<file path="src/rtl/imem_loader_pkg.sv">
// Shared constants for the boot-time instruction-memory loader.
package imem_loader_pkg;

    // Stream framing
    localparam int unsigned HDR_W          = 16;
    localparam int unsigned BYTES_PER_WORD = 4;

    // Loader FSM state encoding
    localparam logic [2:0] HDR_HI  = 3'd0;
    localparam logic [2:0] HDR_LO  = 3'd1;
    localparam logic [2:0] PAYLOAD = 3'd2;
    localparam logic [2:0] CHECK   = 3'd3;
    localparam logic [2:0] DONE    = 3'd4;
    localparam logic [2:0] ERROR   = 3'd5;

endpackage

</file>
<file path="src/rtl/word_assembler.sv">
// Shifts stream bytes MSB-first into a 32-bit word; pulses word_valid
// combinationally on the transfer that delivers the last byte of a word.
module word_assembler
    import imem_loader_pkg::*;
(
    input  logic        clock,
    input  logic        rst,
    input  logic        shift_en,
    input  logic [7:0]  byte_in,
    output logic [31:0] word,
    output logic        word_valid
);

    // Only the first three bytes need storing; the fourth arrives with word_valid.
    logic [23:0] shift_q, shift_d;
    logic [1:0]  idx_q, idx_d;

    // Next-state: shift in a byte and advance the byte index on each accepted byte
    always_comb begin
        shift_d = shift_q;
        idx_d   = idx_q;
        if (shift_en) begin
            shift_d = {shift_q[15:0], byte_in};
            idx_d   = idx_q + 2'd1;
        end
    end

    // Assembled word and completion pulse
    always_comb begin
        word       = {shift_q, byte_in};
        word_valid = shift_en && (idx_q == 2'(BYTES_PER_WORD - 1));
    end

    // State registers
    always_ff @(posedge clock or negedge rst) begin
        if (!rst) begin
            shift_q <= '0;
            idx_q   <= '0;
        end else begin
            shift_q <= shift_d;
            idx_q   <= idx_d;
        end
    end

endmodule

</file>
<file path="src/rtl/imem_loader.sv">
// Boot loader: parses a header/payload/checksum byte stream, writes big-endian
// words to instruction memory and releases the core reset once verified.
module imem_loader
    import imem_loader_pkg::*;
#(
    parameter int unsigned ADDR_W = 12
) (
    input  logic              clock,
    input  logic              rst,
    input  logic              in_valid,
    input  logic [7:0]        in_data,
    output logic              in_ready,
    output logic              imem_we,
    output logic [ADDR_W-1:0] imem_addr,
    output logic [31:0]       imem_wdata,
    output logic              core_rst,
    output logic              load_done,
    output logic              load_err
);

    localparam int unsigned DEPTH = 1 << ADDR_W;

    logic [2:0]        state_q, state_d;
    logic [7:0]        n_hi_q, n_hi_d;
    logic [HDR_W-1:0]  n_q, n_d;
    // One extra bit so a full DEPTH-word image never wraps the count.
    logic [ADDR_W:0]   cnt_q, cnt_d;
    logic [7:0]        chk_q, chk_d;
    logic              imem_we_q, imem_we_d;
    logic [ADDR_W-1:0] imem_addr_q, imem_addr_d;
    logic [31:0]       imem_wdata_q, imem_wdata_d;
    logic              core_rst_q, core_rst_d;
    logic              load_done_q, load_done_d;
    logic              load_err_q, load_err_d;

    logic              xfer;
    logic [HDR_W-1:0]  n_full;
    logic              last_word;
    logic [31:0]       word;
    logic              word_valid;

    // Ready is a pure function of state so the source can rely on it a cycle ahead
    always_comb begin
        in_ready = (state_q == HDR_HI) || (state_q == HDR_LO) ||
                   (state_q == PAYLOAD) || (state_q == CHECK);
        xfer      = in_valid && in_ready;
        n_full    = {n_hi_q, in_data};
        last_word = (32'(cnt_q) + 32'd1) == 32'(n_q);
    end

    word_assembler u_word_assembler (
        .clock      (clock),
        .rst        (rst),
        .shift_en   (xfer && (state_q == PAYLOAD)),
        .byte_in    (in_data),
        .word       (word),
        .word_valid (word_valid)
    );

    // Loader FSM, checksum, address counter and registered outputs
    always_comb begin
        state_d      = state_q;
        n_hi_d       = n_hi_q;
        n_d          = n_q;
        cnt_d        = cnt_q;
        chk_d        = chk_q;
        imem_we_d    = 1'b0;
        imem_addr_d  = imem_addr_q;
        imem_wdata_d = imem_wdata_q;
        core_rst_d   = core_rst_q;
        load_done_d  = load_done_q;
        load_err_d   = load_err_q;

        // Every byte ahead of the check byte folds into the running XOR.
        if (xfer && (state_q != CHECK)) begin
            chk_d = chk_q ^ in_data;
        end

        case (state_q)
            HDR_HI: begin
                if (xfer) begin
                    n_hi_d  = in_data;
                    state_d = HDR_LO;
                end
            end
            HDR_LO: begin
                if (xfer) begin
                    n_d = n_full;
                    if (32'(n_full) > DEPTH) begin
                        state_d    = ERROR;
                        load_err_d = 1'b1;
                    end else if (n_full == '0) begin
                        state_d = CHECK;
                    end else begin
                        state_d = PAYLOAD;
                    end
                end
            end
            PAYLOAD: begin
                if (word_valid) begin
                    imem_we_d    = 1'b1;
                    imem_addr_d  = cnt_q[ADDR_W-1:0];
                    imem_wdata_d = word;
                    cnt_d        = cnt_q + 1'b1;
                    if (last_word) begin
                        state_d = CHECK;
                    end
                end
            end
            CHECK: begin
                if (xfer) begin
                    if (in_data == chk_q) begin
                        state_d     = DONE;
                        load_done_d = 1'b1;
                        core_rst_d  = 1'b0;
                    end else begin
                        state_d    = ERROR;
                        load_err_d = 1'b1;
                    end
                end
            end
            // DONE and ERROR are terminal until reset.
            default: begin
                state_d = state_q;
            end
        endcase
    end

    // Output assignments
    always_comb begin
        imem_we    = imem_we_q;
        imem_addr  = imem_addr_q;
        imem_wdata = imem_wdata_q;
        core_rst   = core_rst_q;
        load_done  = load_done_q;
        load_err   = load_err_q;
    end

    // State registers
    always_ff @(posedge clock or negedge rst) begin
        if (!rst) begin
            state_q      <= HDR_HI;
            n_hi_q       <= '0;
            n_q          <= '0;
            cnt_q        <= '0;
            chk_q        <= '0;
            imem_we_q    <= 1'b0;
            imem_addr_q  <= '0;
            imem_wdata_q <= '0;
            core_rst_q   <= 1'b1;
            load_done_q  <= 1'b0;
            load_err_q   <= 1'b0;
        end else begin
            state_q      <= state_d;
            n_hi_q       <= n_hi_d;
            n_q          <= n_d;
            cnt_q        <= cnt_d;
            chk_q        <= chk_d;
            imem_we_q    <= imem_we_d;
            imem_addr_q  <= imem_addr_d;
            imem_wdata_q <= imem_wdata_d;
            core_rst_q   <= core_rst_d;
            load_done_q  <= load_done_d;
            load_err_q   <= load_err_d;
        end
    end

endmodule

</file>
<file path="config.mk">
export PLATFORM = asap7
export DESIGN_NAME = imem_loader
export DESIGN_NICKNAME = d
export VERILOG_FILES = /design/src/rtl/imem_loader_pkg.sv /design/src/rtl/word_assembler.sv /design/src/rtl/imem_loader.sv
export SDC_FILE = /design/constraint.sdc
export NUM_CORES = 1
export LEC_CHECK = 0
export ABC_AREA = 1
export BUFFER_PORTS_ARGS = -buffer_cell BUFx2_ASAP7_75t_R
export CORE_MARGIN = 0.75
export CORE_UTILIZATION = 40
export CORNER = BC
export CTS_BUF_LIST = BUFx8_ASAP7_75t_R BUFx16f_ASAP7_75t_R
export DETAILED_ROUTE_END_ITERATION = 8
export GPL_TIMING_DRIVEN = 0
export PLACE_DENSITY = 0.71
export SLEW_MARGIN = 0
export SYNTH_ARGS = -nofsm -noshare
export SYNTH_HDL_FRONTEND = slang
export SYNTH_SLANG_ARGS = --single-unit
</file>
<file path="constraint.sdc">
# times in ps, capacitances in fF
create_clock -name clock -period 220 [get_ports clock]
set_input_delay 0 -clock clock [delete_from_list [all_inputs] [get_ports clock]]
set_output_delay 0 -clock clock [all_outputs]
set_load 1 [all_outputs]
</file>
==> reports/metrics.yaml, run 1 <==
outcome:
  outcome: "finished, violations left"
  violations: "negative setup slack"
timing:
  maxSlewViolCount: 0
  setup-violations-final: 2
  fin_skew_ps: 9.32
  period_share: 1.09
  rsz0062_at_grt: "yes"
  clock.fmax_mhz: 4180
  maxSlewHeadroom: 0.666
  fin_ws_ps: -19.3
  hold_viol_final: 0
  fin_setup_tns_ps: -38.5
  worst_pin_slew_ps: 107
  period_needed_ps: 239
place:
  place_ws_ps: -39.2
  port_buffers: 59
  gp_congestion: 0.549
  dp.cells: 970
  dpl_cell_area_um2: 108
  dp_hpwl_um: 1290
synth:
  ys_warn_count: 1
  synth_area_um2: 94.6
  synth-seq-cells: 122
  syn-instance-count: 676
  synthDistinctLibCells: 26
  avgSynthCellArea_um2: 0.140
  synth.yosys.seq_area_share: 0.489
routing:
  avgViaCountPerCell: 6.05
  firstDrtPassIters: 3
  drt_iter0_markers: 192
  routed-wl-m3_um: 875
  drt-m2-wl_um: 759
  route.detailed.drc: 0
  totalWireLength_um: 1810
  drtAntennaViolNets: 0
  drt-wirelength-per-cell_um: 1.68
  via_count: 6505
  wl_m4_um: 143
layout:
  diodes: 0
  nets: 961
  syn_to_final_growth_pct: 28.2
  stdcell_count: 1075
  layout-drive-gt1-share: 0.259
  final_area_um2: 121
critical_path:
  slowest_stage: "DFFASRHQNx1"
  crit_path_start_kind: "flop"
  required_ps: 264
  crit_top_cell: "NAND2x1"
  cp_num_cells: 12
  cp_top_family: "simple AND/OR/NAND/NOR gates"
  crit_buf_inv: 2
  slowest_delay_ps: 53
  cp_cell_sequence: "NOR2x2, BUFx6f, NAND3x2, BUFx3, OAI21x1, NAND3x1, NAND2x1, NOR2x1, NAND2x1, OAI21x1, NAND2x1, NAND2x2"
  endpoint: "state_q[1]"
  critPathMaxFanout: 5
  end_kind: "flop"
  r2r_slack_ps: -19
  regToRegEndpoint: "state_q[1]"
  crit_type: "flop to flop"
  r2r-start: "cnt_q[5]"
  critPathLaunch: "cnt_q[5]"
  reg2reg_depth: 12
  critical_path_arrival_ps: 283
flow_run:
  maxCapViolations: 0
hold_path:
  min_path_type: "input port to flop"
pwr:
  seq_power_share: 0.314
  p_clk_frac: 0.623
  swShare: 0.271
  ir_drop_mv: 8.67
  p_comb_frac: 0.063
  switching_power_mw: 0.508
  p_int_mw: 1.37
  pwr_density_cell_mw_per_mm2: 15500
  leakage_nw: 68.3
  total_power_mw: 1.88
cts:
  htree_levels: 4
  clk_latency_ps: 62
  cts.sinks: 122
  numCtsBuffers: 17
  cts_buffer_depth: 2
  cts_tree: "done"
  clk_pin_slew_ps: 10
  root_buffer: "BUFx8"
floorplanning:
  num_io_pins: 60
  core_um2: 232
  die_area_um2: 285
  die_h_um: 16.9
  die_x_um: 16.9
  initial_core_util: 0.408
  num_rows: 56
grt:
  grt_usage: 0.0809
  grt_pass1_wl_um: 2920
  grt_pass1_vias: 5948
  grt_max_degree: 61
  overflow: 0
==> layout make-up <==
class | count | area [µm²]
Clock buffer | 18 | 5.48
Sequential cell | 122 | 46.2
Tie cell | 122 | 5.34
Clock inverter | 14 | 0.991
Timing Repair Buffer | 134 | 10.8
Inverter | 112 | 4.94
Multi-Input combinational cell | 413 | 41.9
Tap cell | 112 | 3.27
Fill cell | 1173 | 111
Buffer | 28 | 2.35
==> power by group through the flow <==
stage	clock network [mW]	registers (mW)	logic, mW
floorplan	0	0.599	0.0677
global placement	0	0.604	0.0956
detailed placement	0	0.601	0.101
CTS	1.17	0.590	0.117
global route	1.21	0.590	0.126
finish	1.17	0.590	0.119
==> sequential cells by signal, indices dropped and copies added (netlist names), 2 cells and up <==
name,count
imem_addr,12
u_word_assembler.shift_q,24
state_q,3
cnt_q,13
chk_q,8
n_q,16
n_hi_q,8
u_word_assembler.idx_q,2
imem_wdata,32
==> layer usage <==
metal / vias to the layer above / share of wire / track usage
M7: - / 0 / 0
M3: 304 / 0.48 / 0.156
M2: 3638 / 0.42 / 0.200
M1: 2524 / - / -
M5: 0 / 0.018 / 0.0187
M4: 39 / 0.079 / 0.0241
M6: 0 / 0 / 0
==> logic make-up after synthesis <==
kind of cell | share of synthesized area
DFF | 0.489
AOI/OAI and AO/OA | 0.166
other | 0.000462
and+or+nand+nor | 0.231
buffers and inverters | 0.0749
xor gates and xnor gates | 0.0391
==> how the worst min path moves through the flow <==
stage	cells past startpoint	slack, ps	to	start
global route	5	5	u_word_assembler.shift_q[1]	in_data[1]
CTS	5	0.02	n_hi_q[6]	in_data[6]
floorplan	0	-26	core_rst	rst
global placement	2	22	n_q[6]	in_data[6]
detailed placement	1	10	chk_q[0]	rst
finish	5	5	u_word_assembler.shift_q[1]	in_data[1]
==> synth_stat cells (all sizes together) <==
library cell	instances	share of area
INV	112	0.052
OAI21	25	0.031
AND3	9	0.0083
AOI21	24	0.030
OA21	5	0.0054
AND5	3	0.0037
TIEHI	1	0.00046
OR4	3	0.0032
BUF	28	0.023
DFFASRHQN	122	0.49
XOR2	11	0.019
NAND2	43	0.043
NAND3	10	0.017
AND2	4	0.0037
NOR3	5	0.0085
NOR2	148	0.14
OR2	2	0.0018
OR3	1	0.00092
AO21	108	0.10
XNOR2	12	0.020
==> through the flow <==
stage | util | hold slack, ps
finish | 0.523 | 4.88
global route | 0.523 | 4.71
CTS | 0.517 | 0.0235
detailed placement | 0.467 | 9.67
global placement | 0.464 | 22.3
floorplan | - | -25.8
==> worst reg2reg max path, stage delays in order, from the launching register on <==
cell	delay [ps]
DFFASRHQNx1	53
NOR2x2	23
BUFx6f	19
NAND3x2	18
BUFx3	19
OAI21x1	12
NAND3x1	16
NAND2x1	10
NOR2x1	10
NAND2x1	9
OAI21x1	16
NAND2x1	12
NAND2x2	10
==> layout by cell type (no fill, tap or decap), types with 2 or more instances in the layout <==
master,netlist,layout
OR4x1,3,3
OAI21x1,25,25
AND3x1,9,8
BUFx2,24,121
OR2x2,2,2
BUFx3,2,33
DFFASRHQNx1,122,122
INVx5,0,3
BUFx8,0,2
NOR2x1,142,138
TIEHIx1,1,122
OA21x2,5,5
NOR3x1,5,5
NAND3x1,10,9
NOR2x2,6,10
AOI21x1,24,24
XOR2x2,10,10
AO21x1,108,108
NAND2x1,37,34
INVx3,0,5
BUFx16f,0,18
BUFx6f,1,5
AND5x1,3,3
NAND2x2,6,9
AND2x2,4,3
INVx1,112,111
INVx2,0,7
XNOR2x2,12,12
==> what timing repair did <==
item                                   in CTS  in global routing
endpoints found under the hold margin     170                  3
hold buffers                               40                  2
resized for setup                          13                  5
setup buffers                              18                 13
setup endpoints to repair                  49                  9
pin swaps                                  15                  8
(Power assumes the default switching activity.)
==> inputs of run 2 (changes only) <==
--- a/constraint.sdc
+++ b/constraint.sdc
@@ -3,3 +3,3 @@
 set_input_delay 0 -clock clock [delete_from_list [all_inputs] [get_ports clock]]
 set_output_delay 0 -clock clock [all_outputs]
-set_load 1 [all_outputs]
+set_load 10 [all_outputs]
==> run 2 against run 1 <==
Effect of this change: the flow still finishes with violations (negative setup slack); setup slack worse by 2.9 ps; largest cell class unchanged; non-clock buffer count shrank 12; first-iteration DRC count decreased by 33%; largest power group unchanged; global-route usage grew 0.20 points; sequential power about the same; cell area fell by 0.83%; power is 1.5% higher; wire length up 1.0%.
==> reports/metrics.yaml, run 2 (synthesis gave the netlist of run 1 again) <==
floorplanning:
  die_h_um: 16.9
  initial_core_util: 0.408
  die_area_um2: 285
  die_x_um: 16.9
  core_um2: 232
  num_rows: 56
  num_io_pins: 60
timing:
  period_needed_ps: 242
  worst_pin_slew_ps: 133
  maxSlewViolCount: 0
  fin_skew_ps: 4.99
  setup-violations-final: 2
  clock.fmax_mhz: 4130
  fin_ws_ps: -22.2
  hold_viol_final: 0
  maxSlewHeadroom: 0.586
  rsz0062_at_grt: "yes"
  holdWs_ps: 3.55
  fin_setup_tns_ps: -44.2
  period_share: 1.10
critical_path:
  critPathMaxFanout: 3
  required_ps: 263
  crit_type: "flop to flop"
  critical_path_arrival_ps: 285
  crit_path_start_kind: "flop"
  end_kind: "flop"
outcome:
  violations: "negative setup slack"
  outcome: "finished, violations left"
routing:
  via_count: 6425
  totalWireLength_um: 1830
  drt-wirelength-per-cell_um: 1.72
  drt_iter0_markers: 128
  avgViaCountPerCell: 6.04
  drtAntennaViolNets: 0
  firstDrtPassIters: 4
  route.detailed.drc: 0
layout:
  stdcell_count: 1063
  final_common_cell: "NOR2x1"
  largest_reg_flops: 32
  fillCellCount: 1156
  syn_to_final_growth_pct: 27.1
  final_cell_mix: "NOR2x1, DFFASRHQNx1, TIEHIx1"
  layout-drive-gt1-share: 0.246
  nets: 949
  diodes: 0
  utilization: 0.519
place:
  dp_hpwl_um: 1280
  port_buffers: 59
  place_ws_ps: -40.6
  dp.cells: 970
  gp_congestion: 0.551
flow_run:
  maxCapViolations: 0
pwr:
  swShare: 0.265
  p_comb_frac: 0.062
  leakage_nw: 67.0
  pwr_density_cell_mw_per_mm2: 15800
  ir_drop_mv: 10.5
  switching_power_mw: 0.505
  p_int_mw: 1.40
  p_clk_frac: 0.629
  seq_power_share: 0.309
cts:
  root_buffer: "BUFx8"
  cts_buffer_depth: 2
  clk_latency_ps: 59
  cts_tree: "done"
  cts.sinks: 122
  numCtsBuffers: 17
  clk_pin_slew_ps: 9
  htree_levels: 4
grt:
  grt_usage: 0.0829
  grt_max_degree: 62
  grt_pass1_wl_um: 2990
  overflow: 0
  grt_pass1_vias: 6018
hold_path:
  min_path_type: "input port to flop"
## run 2: cell types whose count changed in the layout (fill, tap and decap cells not counted), moves of 2 or more
cell    previous run  this run
BUFx3             33        25
INVx5              3         1
NOR2x1           138       141
BUFx2            121       118
NOR2x2            10         7
BUFx8              2         4
## run 2: worst paths after layout
| kind | from | to | cells after the start | slack [ps] |
|---|---|---|---|---|
| max | cnt_q[5] | state_q[1] | 12 | -22 |
| min | in_data[7] | n_hi_q[7] | 5 | 4 |
| max reg2reg | cnt_q[5] | state_q[1] | 12 | -22 |
| min reg2reg | core_rst | core_rst | 1 | 38 |
| max in group asynchronous | rst | imem_wdata[28] | 8 | 126 |
| min in group asynchronous | rst | n_hi_q[5] | 7 | 5 |
## run 2: area by class of cell
cell class	count	area (µm²)	share of cell area
well taps	112	3.27	0.0271
plain buffers	28	2.33	0.0194
repair buffers	122	9.83	0.0817
clock inverters	12	0.860	0.00715
clock buffers	20	5.83	0.0485
inverters	112	4.93	0.0410
multi-input cells	413	41.7	0.346
flip-flops and latches	122	46.2	0.384
tie cells	122	5.34	0.0444
## run 2: per-stage QoR
step	cell area, µm²	total power, mW
2_1_floorplan	100	0.667
3_3_place_gp	108	0.700
3_5_place_dp	108	0.702
4_1_cts	120	1.91
5_1_grt	120	1.95
6_report	120	1.91
## run 2: worst max-delay path: stages, from the launching register on
cell,delay [ps]
DFFASRHQNx1,54
NOR2x2,19
NAND2x1,23
INVx1,12
NAND2x1,15
NAND2x1,12
XOR2x2,26
NAND2x1,7
NOR2x1,9
NAND2x1,9
OAI21x1,16
NAND2x1,12
NAND2x2,10
## run 2: power by group through the flow
stage	combinational (mW)	clock, mW	sequential (mW)
after global routing	0.125	1.24	0.590
after CTS	0.117	1.20	0.590
after floorplan	0.0677	0	0.599
after detailed placement	0.101	0	0.601
after global placement	0.0958	0	0.604
final	0.118	1.20	0.590
## run 2: per-layer routing
metal | GRT usage | routed length (µm) | vias to the layer above
M1 | - | - | 2500
M2 | 0.205 | 756 | 3579
M3 | 0.159 | 884 | 310
M4 | 0.0271 | 157 | 36
M5 | 0.0168 | 31 | 0
M6 | 0 | 0 | 0
M7 | 0 | 0 | -
## run 2: what timing repair did
action / 4_1_cts / 5_1_grt
hold buffers: 40 / 0
pin swaps: 10 / 0
setup buffers: 21 / 0
endpoints found under the setup margin: 3 / 51
resized for setup: 6 / 4
endpoints found under the hold margin: 170 / 0
==> inputs of run 3 (changes only) <==
- CORE_MARGIN: 0.75 -> unset
- REMOVE_ABC_BUFFERS: unset -> 1
- TNS_END_PERCENT: unset -> 1
==> run 3 against run 2 <==
Effect of this change: the run ends with negative hold slack, negative setup slack unresolved; combinational power barely moved; die area rose by 6.0%; first-iteration DRC count did not move; critical path type unchanged; largest cell class unchanged; largest power group unchanged; highest routed layer unchanged.
==> reports/metrics.yaml, run 3 (synthesis gave the netlist of run 1 again) <==
flow_run:
  maxCapViolations: 0
grt:
  grt_pass1_wl_um: 2940
  grt_max_degree: 74
  grt_pass1_vias: 6007
  grt_usage: 0.0759
  overflow: 0
place:
  port_buffers: 59
  dp_hpwl_um: 1180
  place_ws_ps: -120
  dp.cells: 944
  gp_congestion: 0.540
layout:
  layout-drive-gt1-share: 0.245
  final_common_cell: "NOR2x1"
  seqCellArea_um2: 46.2
  stdcell_count: 1050
  nets: 936
  utilization: 0.518
  final_cell_mix: "NOR2x1, DFFASRHQNx1, TIEHIx1"
  fillCellCount: 1146
  syn_to_final_growth_pct: 27.0
  multi_input_area_um2: 42.4
  diodes: 0
  largest_reg_flops: 32
routing:
  wl_m4_um: 140
  route.top_layer_used: "M5"
  drt_iter0_markers: 128
  firstDrtPassIters: 3
  totalWireLength_um: 1800
  drtAntennaViolNets: 0
  routed-wl-m3_um: 909
  avgViaCountPerCell: 6.00
  drt-wirelength-per-cell_um: 1.72
  route.detailed.drc: 0
  drt-m2-wl_um: 712
  via_count: 6305
timing:
  maxSlewViolCount: 0
  maxSlewHeadroom: 0.615
  fin_skew_ps: 20.9
  holdWs_ps: -1.88
  setup-violations-final: 3
  period_share: 1.13
  hold_viol_final: 4
  rsz0062_at_grt: "yes"
  worst_pin_slew_ps: 123
  clock.fmax_mhz: 4010
  period_needed_ps: 249
  fin_ws_ps: -29.1
critical_path:
  crit_path_start_kind: "flop"
  critPathMaxFanout: 73
  cp_top_family: "simple AND/OR/NAND/NOR gates"
  crit_type: "flop to flop"
  crit_buf_inv: 1
  r2r-start: "state_q[2]"
  required_ps: 257
  slowest_stage: "DFFASRHQNx1"
  critPathLaunch: "state_q[2]"
  cp_cell_sequence: "AND2x4, NAND3x2, BUFx16f, NOR2x1, OAI21x1, AOI21x1, NAND2x1, NOR2x1, AOI21x1, NAND2x1, NAND2x2"
  r2r_slack_ps: -29
  critical_path_arrival_ps: 286
  slowest_delay_ps: 46
  end_kind: "flop"
cts:
  root_buffer: "BUFx8"
  cts_buffer_depth: 2
  clk_pin_slew_ps: 10
  clk_latency_ps: 70
  cts_tree: "done"
  htree_levels: 4
  numCtsBuffers: 17
  cts.sinks: 122
floorplanning:
  num_rows: 56
  initial_core_util: 0.408
  core_um2: 232
  die_area_um2: 302
  num_io_pins: 60
  die_h_um: 17.4
  die_x_um: 17.4
pwr:
  ir_drop_mv: 11.0
  total_power_mw: 1.89
  pwr_density_cell_mw_per_mm2: 15800
  leakage_nw: 66.9
outcome:
  violations: "negative hold slack, negative setup slack"
  outcome: "finished, violations left"
hold_path:
  min_from: "in_data[1]"
  min_path_type: "input port to flop"
-- run 3: final timing paths --
path / end / cells after the start
worst max-delay path: state_q[0] / 11
worst max register to register: state_q[0] / 11
max in group asynchronous: core_rst / 8
worst min register to register: core_rst / 1
worst min-delay path: u_word_assembler.shift_q[1] / 5
min in group asynchronous: imem_wdata[1] / 7
-- run 3: stage by stage --
stage,instance area (µm²),setup TNS (ps)
3_3_place_gp,105,-14927
4_1_cts,119,-42.2
6_report,120,-48.8
5_1_grt,120,-66.4
2_1_floorplan,97.7,-12960
3_5_place_dp,107,-3364
-- run 3: final cells by class --
class / count / share of cell area
tie: 122 / 0.0444
tap: 112 / 0.0272
clock buffer: 17 / 0.0442
timing repair buffer: 136 / 0.0946
clock inverter: 15 / 0.0101
multi-input combinational: 414 / 0.353
sequential: 122 / 0.385
inverter: 112 / 0.0419
-- run 3: power breakdown --
part | total, mW | internal, mW | switching [mW]
Clock | 1.19 | 0.742 | 0.443
Sequential | 0.589 | 0.578 | 0.0113
Combinational | 0.119 | 0.0463 | 0.0727
Total | 1.89 | 1.37 | 0.527
-- run 3: what timing repair did --
| action | 4_1_cts | 5_1_grt |
|---|---|---|
| endpoints found under the setup margin | 80 | 22 |
| hold endpoints to repair | 171 | 12 |
| hold buffers | 39 | 3 |
| cloned | 1 | 0 |
| setup buffers | 29 | 3 |
| pin swaps | 14 | 11 |
| resized for setup | 17 | 8 |
-- run 3: worst reg2reg max path: stages (launching register included) --
cell and delay [ps]:
DFFASRHQNx1 46, AND2x4 26, NAND3x2 18, BUFx16f 25, NOR2x1 27, OAI21x1 9
AOI21x1 10, NAND2x1 11, NOR2x1 10, AOI21x1 14, NAND2x1 12, NAND2x2 8
-- run 3: metal layers --
layer / up-vias / global-route usage
M1: 2474 / -
M2: 3507 / 0.177
M3: 274 / 0.155
M4: 50 / 0.0205
M5: 0 / 0.0185
M6: 0 / 0
M7: - / 0
